[src/rtl/rns_forward_scheduler.sv]
// Binary-to-RNS forward converter: one restoring-division reduction stage is
// time-shared across NUM_MOD moduli, one shift position per cycle.
module rns_forward_scheduler #(
  parameter int NUM_MOD = 3,
  parameter int DW      = 12,
  parameter int MW      = 8,
  parameter int SHIFTS  = 12
) (
  input  logic                   clk,
  input  logic                   rst,
  input  logic                   cfg_we,
  input  logic [1:0]             cfg_idx,
  input  logic [MW-1:0]          cfg_moduli,
  input  logic                   in_valid,
  output logic                   in_ready,
  input  logic [DW-1:0]          in_data,
  output logic                   out_valid,
  input  logic                   out_ready,
  output logic [NUM_MOD*MW-1:0]  out_residue,
  output logic [NUM_MOD-1:0]     out_error
);

  localparam int CW = DW + MW;
  localparam int SW = $clog2(SHIFTS);
  localparam int KW = $clog2(NUM_MOD);
  localparam logic [SW-1:0] SH_TOP = SW'(SHIFTS - 1);
  localparam logic [KW-1:0] CH_TOP = KW'(NUM_MOD - 1);

  typedef enum logic [1:0] {S_IDLE, S_REDUCE, S_DONE} state_t;

  state_t                     r_state, w_state_nxt;
  logic [NUM_MOD-1:0][MW-1:0] r_mod;
  logic [NUM_MOD-1:0][MW-1:0] r_snap;
  logic [NUM_MOD-1:0][MW-1:0] r_res;
  logic [NUM_MOD-1:0]         r_err;
  logic [DW-1:0]              r_op;
  logic [DW-1:0]              r_rem;
  logic [KW-1:0]              r_ch;
  logic [SW-1:0]              r_sh;

  logic                       w_accept;
  logic                       w_last_sh;
  logic                       w_last_ch;
  logic [MW-1:0]              w_cur_mod;
  logic                       w_mod_zero;
  logic [CW-1:0]              w_cand;
  logic                       w_ge;
  logic [DW-1:0]              w_rem_nxt;

  // Held low during reset even though the state register may still read IDLE.
  assign in_ready    = (r_state == S_IDLE) && !rst;
  assign out_valid   = (r_state == S_DONE);
  assign out_residue = r_res;
  assign out_error   = r_err;

  assign w_accept  = in_valid && in_ready;
  assign w_last_sh = (r_sh == '0);
  assign w_last_ch = (r_ch == CH_TOP);

  // Candidate is widened before shifting so modulus << 11 never truncates.
  assign w_cur_mod  = r_snap[r_ch];
  assign w_mod_zero = (w_cur_mod == '0);
  assign w_cand     = CW'(w_cur_mod) << r_sh;
  assign w_ge       = (CW'(r_rem) >= w_cand);
  assign w_rem_nxt  = w_ge ? DW'(CW'(r_rem) - w_cand) : r_rem;

  always_ff @(posedge clk) begin
    if (rst) begin
      for (int k = 0; k < NUM_MOD; k++) r_mod[k] <= MW'(255 - k);
    end else if (cfg_we) begin
      for (int k = 0; k < NUM_MOD; k++)
        if (cfg_idx == 2'(k)) r_mod[k] <= cfg_moduli;
    end
  end

  always_ff @(posedge clk) begin
    if (rst) r_state <= S_IDLE;
    else     r_state <= w_state_nxt;
  end

  always_comb begin
    w_state_nxt = r_state;
    case (r_state)
      S_IDLE:   if (w_accept) w_state_nxt = S_REDUCE;
      S_REDUCE: if (w_last_sh && w_last_ch) w_state_nxt = S_DONE;
      S_DONE:   if (out_ready) w_state_nxt = S_IDLE;
      default:  w_state_nxt = S_IDLE;
    endcase
  end

  always_ff @(posedge clk) begin
    if (rst) begin
      r_snap <= '0;
      r_res  <= '0;
      r_err  <= '0;
      r_op   <= '0;
      r_rem  <= '0;
      r_ch   <= '0;
      r_sh   <= SH_TOP;
    end else begin
      case (r_state)
        S_IDLE: begin
          if (w_accept) begin
            r_op   <= in_data;
            r_rem  <= in_data;
            r_ch   <= '0;
            r_sh   <= SH_TOP;
            r_snap <= r_mod;
          end
        end
        S_REDUCE: begin
          if (w_last_sh) begin
            // A zero modulus leaves rem at the operand; report 0 and flag it.
            r_res[r_ch] <= w_mod_zero ? '0 : w_rem_nxt[MW-1:0];
            r_err[r_ch] <= w_mod_zero;
            r_rem       <= r_op;
            if (!w_last_ch) begin
              r_ch <= r_ch + 1'b1;
              r_sh <= SH_TOP;
            end
          end else begin
            r_rem <= w_rem_nxt;
            r_sh  <= r_sh - 1'b1;
          end
        end
        default: ;
      endcase
    end
  end

endmodule

[config.mk]
export PLATFORM = asap7
export DESIGN_NAME = rns_forward_scheduler
export DESIGN_NICKNAME = d
export VERILOG_FILES = /design/src/rtl/rns_forward_scheduler.sv
export SDC_FILE = /design/constraint.sdc
export NUM_CORES = 1
export LEC_CHECK = 0
export CAP_MARGIN = 15
export CORE_AREA = 1.5 1.5 14.9 15.1
export CORNER = BC
export CTS_CLUSTER_SIZE = 16
export DETAILED_ROUTE_END_ITERATION = 8
export DIE_AREA = 0 0 16.4 16.6
export DONT_BUFFER_PORTS = 1
export PLACE_DENSITY = 0.75
export SLEW_MARGIN = 20
export SYNTH_ARGS = -nofsm -noshare
export SYNTH_HDL_FRONTEND = slang
export SYNTH_SLANG_ARGS = --single-unit
[constraint.sdc]
# times in ps, capacitances in fF
create_clock -name clk -period 512 [get_ports clk]
set_input_delay 51.2 -clock clk [delete_from_list [all_inputs] [get_ports clk]]
set_output_delay 51.2 -clock clk [all_outputs]
set_load 2 [all_outputs]
Word-level counts from Yosys, hierarchy flattened. Cells that the tools add are included.

Bits in latches: 0. Memories kept: 0. Memory bits (read-only): 0. Bits in writable memories: 0. Register bits: 107. Input port bits: 27.

Magnitude comparators: 3. Shift operators: 1. Bitwise logic cells: 0. Divide/modulo/power cells: 0. Equal/unequal tests: 12. Muxes and demuxes: 25. Reduce and logical (&&, ||, !) cells: 20. Add/subtract/negate cells: 3. $mul: 0.

Operator list (count): 12-bit two-way mux (3); 24-bit bitwise mux (1); 8-bit two-way mux (3); 12-bit one-hot mux with 2 select lines (1); 12-bit by 20-bit greater-or-equal comparator with 1-bit output (1); 8-bit by 4-bit left shift with 20-bit output (1); 8-bit binary-select mux with 2-bit select (1); 8-bit demux with 2-bit select (1); 2-bit two-way mux (6); 4-bit two-way mux (3); 2-bit AND reduction (6); 12-bit subtractor (1); 3-bit AND reduction (3); 8-bit zero test (1); 2-bit inequality test, second input constant (4); 4-bit one-hot mux with 2 select lines (1); 2-bit == test, second input constant (3); 3-bit inequality test, second input constant (2); 2-bit one-hot mux with 3 select lines (1); 2-bit by 1-bit == test with 1-bit output, second input constant (2); 1-bit logical AND (4); 2-bit zero test (2); 4-bit zero test (1); 2-bit one-hot mux with 2 select lines (1); 11 further kinds (11).

Longest topological paths before layout. Gate-level depths: netlist (run 1).

Word-level depth: 7. Mapped depth: 18.

Least setup slack after synthesis (run 1). OpenSTA, ideal clock, no wires.

Path kind: register to register. From: register r_sh[0]. To: register r_rem[1]. Period minus slack after synthesis: 419.4 ps. Required time: 501.9 ps. Stages on the path, launching flop included: 18. Library setup time: 10.1 ps. Arrival time: 409.3 ps. Path slack: 92.6 ps. Path through: DFFHQNx1 > BUFx2 > BUFx2 > AND4x1 > NAND2x1 > AO21x1 > FAx1 > INVx1 > AND3x1 > OR3x1 > AND4x2 > OA211x2 > OA211x2 > BUFx6f > OR3x1 > OA211x2 > OR4x1 > OA211x2.

Longest elaborated chain between the ends: 5.

Ends and longest elaborated chain: start: declaration (RTL line 39) `logic [SW-1:0] r_sh;`; start signal: assignment (RTL line 123) `r_sh <= r_sh - 1'b1;`; 8-bit by 4-bit left shift with 20-bit output (RTL line 63) `assign w_cand = CW'(w_cur_mod) << r_sh;`; 12-bit by 20-bit greater-or-equal comparator with 1-bit output or 12-bit subtractor (tied branches) (RTL line 64, 65); 12-bit two-way mux (RTL line 65) `assign w_rem_nxt = w_ge ? DW'(CW'(r_rem) - w_cand) : r_rem;`; 12-bit two-way mux * (RTL line 112) `if (w_last_sh) begin`; 12-bit one-hot mux with 2 select lines * (RTL line 101) `case (r_state)`; end signal: assignment (RTL line 105) `r_rem <= in_data;`; end signal: assignment (RTL line 116) `r_rem <= r_op;`; end signal: assignment (RTL line 122) `r_rem <= w_rem_nxt;`; end: declaration (RTL line 37) `logic [DW-1:0] r_rem;`.

Mark *: on every way between the ends. The rest lies on a longest branch, timed or not. The select of a mux whose other input is x is not followed. A chain may end at the register's enable or synchronous reset.

Final worst setup path (run 1).
From: register r_ch[1]. To: register r_rem[9].

Longest elaborated chain between the ends: 7.

Ends and longest elaborated chain: start: declaration (RTL line 38) `logic [KW-1:0] r_ch;`; start signal: assignment (RTL line 118) `r_ch <= r_ch + 1'b1;`; 8-bit binary-select mux with 2-bit select * (RTL line 61) `assign w_cur_mod = r_snap[r_ch];`; 8-bit two-way mux (not written as such) * (RTL line 61); 8-bit by 4-bit left shift with 20-bit output * (RTL line 63); 12-bit subtractor (RTL line 65); 12-bit two-way mux (RTL line 65); 12-bit two-way mux (RTL line 112); 12-bit one-hot mux with 2 select lines (RTL line 101).

Marked as above.

==> impl_metrics.yaml, run 1 <==
cells_and_area:
  layout.cell_area.non_filler_um2: 100
  post_route_cells_drive_above_1_share: 0.353
  area_growth_syn_to_layout_pct: 3.51
  nNetsFinal: 779
  non_filler_cells_in_the_finished_layout: 854
  antenna_cells_inserted: 0
detailed_routing:
  ant_nets: 0
  drt_iter0_markers: 193
  via_count: 6982
  detail_route.vias_per_cell: 8.18
  per_cell_routed_wire_length_um: 2.35
  post-route-drc-count: 0
  drtPass1Iterations: 4
  routed_wl_mm: 2.01
floorplanning:
  die-area_um2: 272
  io_pins: 56
  core_area_um2: 176
  rows: 49
  floorplan.initialDensity: 0.549
  fp.dieH_um: 16.6
  die_w_um: 16.4
synthesis:
  synthesis.instances: 767
  synthArstFlopShare: 0
  ys.warnings.count: 1
  netlist_area_um2: 96.9
  synth-seq-cells: 107
  synthesis.area_per_instance_um2: 0.126
  seq_area_frac_synth: 0.322
  synth_cell_type_count: 44
  synth_nets: 795
  ys_dominant_reg_cell: "DFFHQNx1_ASAP7_75t_R"
critical_path:
  data_arrival_at_the_endpoint_of_the_critical_path_ps: 511
  rr_endpoint: "r_rem[9]$_SDFFE_PP0P_"
  worst_path_most_repeated_cell: "OA211x2_ASAP7_75t_R"
  endpoint_type_of_the_worst_setup_path: "flip-flop"
  worstPathMaxFanout: 12
  critical_path_required_ps: 563
  startpoint_type: "flip-flop"
  worst_path_max_delay_cell: "DFFHQNx1_ASAP7_75t_R"
  cell_count_of_the_worst_reg_to_reg_path: 15
  critical_path.top_delay_family: "compound AO/OA/AOI/OAI gates"
  r2r-start: "r_ch[1]$_SDFFE_PP0P_"
  max_stage_delay_ps: 60
  crit_chain: "INVx1 -> AO211x2 -> AOI221x1 -> NAND2x1 -> FAx1 -> INVx1 -> AND3x1 -> OR3x1 -> AND4x2 -> OA211x2 -> OA211x2 -> NOR2x2 -> AO21x1 -> AO221x1 -> OA211x2"
  worst_setup_path_class: "reg -> reg"
  r2r_setup_slack_ps: 52
  path_buf_inv: 2
power_and_ir_drop:
  total_power_w: 0.000740
  p_leak_nw: 64.4
  pwr_density_cell_nw_per_um2: 7370
  irDropWorstVdd_mv: 2.27
grt:
  globalRoute.totalOverflow: 0
  grt_first_pass_wirelength_mm: 3.14
  gr-usage-all-layers: 0.0871
  grt_pass1_vias: 6168
  grt_start_max_net_pins: 62
clock_network:
  postCtsResizedCells: 0
  clock_latency_ps: 51
  clock_tree.buffer_depth: 2
  cts_buffers: 9
  tritoncts: "done"
  ctsRootBufferMaster: "BUFx4_ASAP7_75t_R"
  clock-sinks: 107
  cts.htree.levels: 3
  clk_pin_slew_ps: 25
sta:
  min_cycle_time_layout_ps: 460
  hold_ws_ps: 2.84
  fin_worst_skew_ps: 4.30
  max_slew.worst_pin.slew_ps: 140
  timing_max_transition_violations_final: 0
  timing.fmax_ghz: 2.18
  setup_violations: 0
  finalHoldViolCount: 0
  max-slew-margin-rel: 0.563
  finalSetupTns_ps: 0
  rsz0062_at_grt: "no"
  finalCritPeriodShare: 0.898
place:
  placed_cells_incl_taps: 823
  post-dp-hpwl_mm: 1.48
  numPortBuffers: 0
  post_dp_cell_area_um2: 96.4
  gpl.final_weighted_congestion: 0.555
flow_run:
  maxCapViolations: 0
hold_path:
  hp-class: "in -> reg"
  worst_hold_path.endpoint: "r_mod[22]$_SDFFE_PP1P_"
  hp-start: "rst"
  cell_depth_of_the_worst_min_delay_path: 1
outcome:
  run_status: "finished clean"
## cells in the final DEF (no fill, tap or decap), drive strengths merged, types with 10 or more instances in the layout
cell type	n
OAI21	24
AO21	46
OR3	35
BUF	37
DFFHQN	107
OA21	46
AND3	17
OAI22	10
AO221	17
AO32	18
AND2	40
NAND2	78
XNOR2	14
XOR2	10
INV	78
OA211	56
NOR2	20
OR2	39
## per-stage QoR
| stage | utilization | setup slack [ps] |
|---|---|---|
| global placement | 0.546 | 69.9 |
| floorplan | - | 92.6 |
| global route | 0.568 | 41.1 |
| detailed placement | 0.546 | 55.2 |
| finish | 0.568 | 52.4 |
| CTS | 0.566 | 59.5 |
## power breakdown
group,total (W),switching (W),internal [W],leakage (nW)
Combinational,0.000164,0.0000798,0.0000838,45.9
Clock,0.000224,0.000116,0.000108,2.04
Sequential,0.000352,0.0000178,0.000334,16.5
Total,0.000740,0.000214,0.000526,64.4
## state kept, by name, summed over array words and instances, names as in the netlist
name	count
out_error	3
out_residue	24
r_ch	2
r_mod	24
r_op	12
r_rem	12
r_sh	4
r_snap	24
r_state	2
## area by class of cell
cell class,count,area (µm²)
Tap cell,98,2.86
Clock buffer,13,1.98
Fill cell,893,76.2
Clock inverter,3,0.802
Multi-Input combinational cell,532,58.2
Timing Repair Buffer,24,1.88
Sequential cell,107,31.2
Inverter,77,3.40
## worst max-delay path by stage
| stage | startpoint | to | slack [ps] | depth (start not counted) |
|---|---|---|---|---|
| floorplan | r_sh[0]$_SDFFE_PP1P_ | r_rem[1]$_SDFFE_PP0P_ | 93 | 17 |
| global placement | r_ch[1]$_SDFFE_PP0P_ | r_rem[9]$_SDFFE_PP0P_ | 70 | 15 |
| detailed placement | r_ch[1]$_SDFFE_PP0P_ | r_rem[9]$_SDFFE_PP0P_ | 55 | 15 |
| CTS | r_ch[1]$_SDFFE_PP0P_ | r_rem[9]$_SDFFE_PP0P_ | 60 | 15 |
| global route | r_ch[1]$_SDFFE_PP0P_ | r_rem[9]$_SDFFE_PP0P_ | 41 | 15 |
| finish | r_ch[1]$_SDFFE_PP0P_ | r_rem[9]$_SDFFE_PP0P_ | 52 | 15 |
## repair_timing
action,4_1_cts,5_1_grt
hold endpoints to repair,8,10
setup buffers,0,0
hold buffers,8,7
## cell families after synthesis
family,synth area share
buffers and inverters,0.0782
flip-flops,0.322
XOR/XNOR,0.0400
AND/OR/NAND/NOR,0.225
adder cells (fa/ha/maj),0.00481
AO/OA/AOI/OAI,0.330
## cell usage after synthesis (2+ instances only)
master,n,area (µm²)
NOR3x1_ASAP7_75t_R,3,0.481
AO21x1_ASAP7_75t_R,46,4.02
AO22x1_ASAP7_75t_R,6,0.787
NOR2x1_ASAP7_75t_R,19,1.66
XNOR2x1_ASAP7_75t_R,2,0.350
OR4x1_ASAP7_75t_R,2,0.204
XNOR2x2_ASAP7_75t_R,12,1.92
OAI21x1_ASAP7_75t_R,24,2.80
BUFx6f_ASAP7_75t_R,5,0.729
AND5x1_ASAP7_75t_R,4,0.467
AOI221x1_ASAP7_75t_R,8,1.63
BUFx3_ASAP7_75t_R,4,0.350
AO211x2_ASAP7_75t_R,8,1.87
OA21x2_ASAP7_75t_R,46,4.69
AO32x1_ASAP7_75t_R,18,2.10
AND3x1_ASAP7_75t_R,17,1.49
AND2x2_ASAP7_75t_R,39,3.41
MAJx2_ASAP7_75t_R,2,0.262
DFFHQNx1_ASAP7_75t_R,107,31.2
OAI22x1_ASAP7_75t_R,10,1.46
OA221x2_ASAP7_75t_R,2,0.467
AO221x1_ASAP7_75t_R,16,2.33
OR2x2_ASAP7_75t_R,39,3.41
BUFx2_ASAP7_75t_R,41,2.99
OA22x2_ASAP7_75t_R,3,0.437
AND4x1_ASAP7_75t_R,4,0.408
NAND2x1_ASAP7_75t_R,78,6.82
XOR2x2_ASAP7_75t_R,10,1.60
INVx1_ASAP7_75t_R,76,3.32
AOI211x1_ASAP7_75t_R,6,1.05
OA211x2_ASAP7_75t_R,56,6.53
OR3x1_ASAP7_75t_R,35,3.06
AOI21x1_ASAP7_75t_R,8,0.933
## per-layer routing
metal  global-route usage  part of all wire  wire, µm
M3                  0.170              0.49       975
M6                      0                 0         0
M5                 0.0229             0.033        67
M4                 0.0259              0.11       227
M7                      0                 0         0
M2                  0.204              0.37       738
(Power assumes the default switching activity.)
==> inputs of run 2 (changes only) <==
--- a/config.mk
+++ b/config.mk
@@ -5,6 +5,7 @@
 export SDC_FILE = /design/constraint.sdc
 export NUM_CORES = 1
 export LEC_CHECK = 0
+export ABC_CLOCK_PERIOD_IN_PS = 370
 export CAP_MARGIN = 15
 export CORE_AREA = 1.5 1.5 14.9 15.1
 export CORNER = BC
@@ -12,7 +13,7 @@
 export DETAILED_ROUTE_END_ITERATION = 8
 export DIE_AREA = 0 0 16.4 16.6
 export DONT_BUFFER_PORTS = 1
-export PLACE_DENSITY = 0.75
+export PLACE_DENSITY = 0.78
 export SLEW_MARGIN = 20
 export SYNTH_ARGS = -nofsm -noshare
 export SYNTH_HDL_FRONTEND = slang
==> constraint.sdc (replaced) <==
# times in ps, capacitances in fF
create_clock -name clk -period 370 [get_ports clk]
set_input_delay 37 -clock clk [delete_from_list [all_inputs] [get_ports clk]]
set_output_delay 37 -clock clk [all_outputs]
set_load 2 [all_outputs]
==> impl_metrics.yaml, run 2 (same netlist as run 1, synthesis figures left out) <==
outcome:
  run_status: "finished with violations"
  violations_in_the_final_reports: "setup timing"
hold_path:
  hp-class: "in -> reg"
power_and_ir_drop:
  total_power_w: 0.00104
  irDropWorstVdd_mv: 3.03
  pwr_density_cell_nw_per_um2: 9490
  clock_power_share: 0.262
  sequentialPowerShare: 0.468
  p_leak_nw: 75.3
  sw_frac_of_total: 0.301
  pwr-share-comb: 0.269
  total_switching_power_w: 0.000313
  internal-power_w: 0.000726
sta:
  rsz0062_at_grt: "yes"
  max_slew.worst_pin.slew_ps: 180
  min_cycle_time_layout_ps: 392
  timing_max_transition_violations_final: 0
  finalCritPeriodShare: 1.06
  timing.fmax_ghz: 2.55
  finalWorstSetupSlack_ps: -21.9
  fin_worst_skew_ps: 3.96
  finalHoldViolCount: 0
  max-slew-margin-rel: 0.437
  setup_violations: 32
cells_and_area:
  area_growth_syn_to_layout_pct: 12.9
  antenna_cells_inserted: 0
  mostFrequentLayoutCells: "105 x DFFHQNx1_ASAP7_75t_R, 78 x BUFx3_ASAP7_75t_R, 76 x NAND2x1_ASAP7_75t_R, 75 x INVx1_ASAP7_75t_R, 56 x OA211x2_ASAP7_75t_R"
  fillCellCount: 832
  post_route_cells_drive_above_1_share: 0.440
  non_filler_cells_in_the_finished_layout: 957
  nNetsFinal: 883
  layout_commonest_cell: "DFFHQNx1_ASAP7_75t_R"
  layout.cell_area.non_filler_um2: 109
detailed_routing:
  drt_iter0_markers: 295
  detail_route.vias_per_cell: 7.78
  drtPass1Iterations: 4
  per_cell_routed_wire_length_um: 2.24
  post-route-drc-count: 0
  via_count: 7442
  routed_wl_mm: 2.14
  ant_nets: 0
place:
  gpl.final_weighted_congestion: 0.572
  placed_cells_incl_taps: 889
  numPortBuffers: 0
  post-dp-hpwl_mm: 1.59
  post_dp_cell_area_um2: 103
  pre_cts_slack_ps: -38.9
floorplanning:
  rows: 49
  die_w_um: 16.4
  die-area_um2: 272
  io_pins: 56
  floorplan.initialDensity: 0.549
  core_area_um2: 176
  fp.dieH_um: 16.6
grt:
  grt_start_max_net_pins: 62
  grt_first_pass_wirelength_mm: 3.38
  globalRoute.totalOverflow: 0
  gr-usage-all-layers: 0.0942
  grt_pass1_vias: 6905
critical_path:
  worst_setup_path_class: "reg -> reg"
  critical_path_required_ps: 421
  endpoint_type_of_the_worst_setup_path: "flip-flop"
  startpoint_type: "flip-flop"
  worstPathMaxFanout: 8
  data_arrival_at_the_endpoint_of_the_critical_path_ps: 443
clock_network:
  cts.htree.levels: 3
  clk_pin_slew_ps: 23
  cts_buffers: 9
  clock-sinks: 107
  clock_tree.buffer_depth: 2
  clock_latency_ps: 52
  ctsRootBufferMaster: "BUFx4_ASAP7_75t_R"
  tritoncts: "done"
flow_run:
  maxCapViolations: 0
run 2: path summary, 6_finish.rpt:
path	start	endpoint	slack (ps)	cells after the start
hold reg to reg	out_residue[0]$_SDFFE_PP0P_	out_residue[0]$_SDFFE_PP0P_	47	2
hold / removal	cfg_moduli[4]	r_mod[12]$_SDFFE_PP1P_	3	2
setup / recovery	r_ch[0]$_SDFFE_PP0P_	out_residue[5]$_SDFFE_PP0P_	-22	16
setup reg to reg	r_ch[0]$_SDFFE_PP0P_	out_residue[5]$_SDFFE_PP0P_	-22	16
run 2: metrics by stage:
step                setup TNS, ps   util  hold slack (ps)
floorplan                    -749      -             42.6
global placement             -430  0.581             40.8
detailed placement           -815  0.581             39.8
CTS                          -154  0.614           0.0451
global route                 -806  0.620            0.168
finish                       -438  0.620             2.61
run 2: power groups by stage:
stage | Clock (W) | Sequential, W | Combinational, W
detailed placement | 0 | 0.000503 | 0.000249
CTS | 0.000272 | 0.000486 | 0.000269
finish | 0.000273 | 0.000486 | 0.000280
global placement | 0 | 0.000503 | 0.000245
global route | 0.000284 | 0.000488 | 0.000289
floorplan | 0 | 0.000499 | 0.000211
run 2: final cells by class:
| class | count | area [µm²] | area share |
|---|---|---|---|
| timing repair buffer | 128 | 11.0 | 0.101 |
| multi-input combinational | 532 | 58.5 | 0.535 |
| clock buffer | 11 | 1.47 | 0.0135 |
| sequential | 107 | 31.2 | 0.285 |
| tap | 98 | 2.86 | 0.0261 |
| clock inverter | 4 | 0.889 | 0.00813 |
| inverter | 77 | 3.43 | 0.0313 |
run 2: layer usage:
| metal | up-vias | wire (µm) | global-route usage |
|---|---|---|---|
| M7 | - | 0 | 0 |
| M6 | 0 | 3 | 0 |
| M5 | 4 | 71 | 0.0251 |
| M4 | 66 | 244 | 0.0279 |
| M3 | 483 | 1090 | 0.193 |
| M2 | 4008 | 732 | 0.209 |
| M1 | 2881 | - | - |
run 2: worst max-delay path, cell delays in order (launching register included):
cell                  delay [ps]
DFFHQNx2_ASAP7_75t_R          56
INVx4_ASAP7_75t_R             14
AO211x2_ASAP7_75t_R           24
AOI221x1_ASAP7_75t_R          20
NAND2x1_ASAP7_75t_R           20
FAx1_ASAP7_75t_R              29
NAND2x1_ASAP7_75t_R           19
AOI221x1_ASAP7_75t_R          14
AOI221x1_ASAP7_75t_R          17
AND4x2_ASAP7_75t_R            29
OA211x2_ASAP7_75t_R           21
OA211x2_ASAP7_75t_R           29
NOR2x2_ASAP7_75t_R            17
BUFx6f_ASAP7_75t_R            19
NOR2x2_ASAP7_75t_R             7
XNOR2x2_ASAP7_75t_R           28
AO32x1_ASAP7_75t_R            24
run 2: repair_timing:
| action | 4_1_cts | 5_1_grt |
|---|---|---|
| endpoints found under the setup margin | 35 | 35 |
| endpoints found under the hold margin | 51 | 15 |
| hold buffers | 35 | 7 |
| setup buffers | 8 | 4 |
| pin swaps | 14 | 18 |
| gates cloned | 0 | 0 |
| gates resized for setup | 6 | 5 |
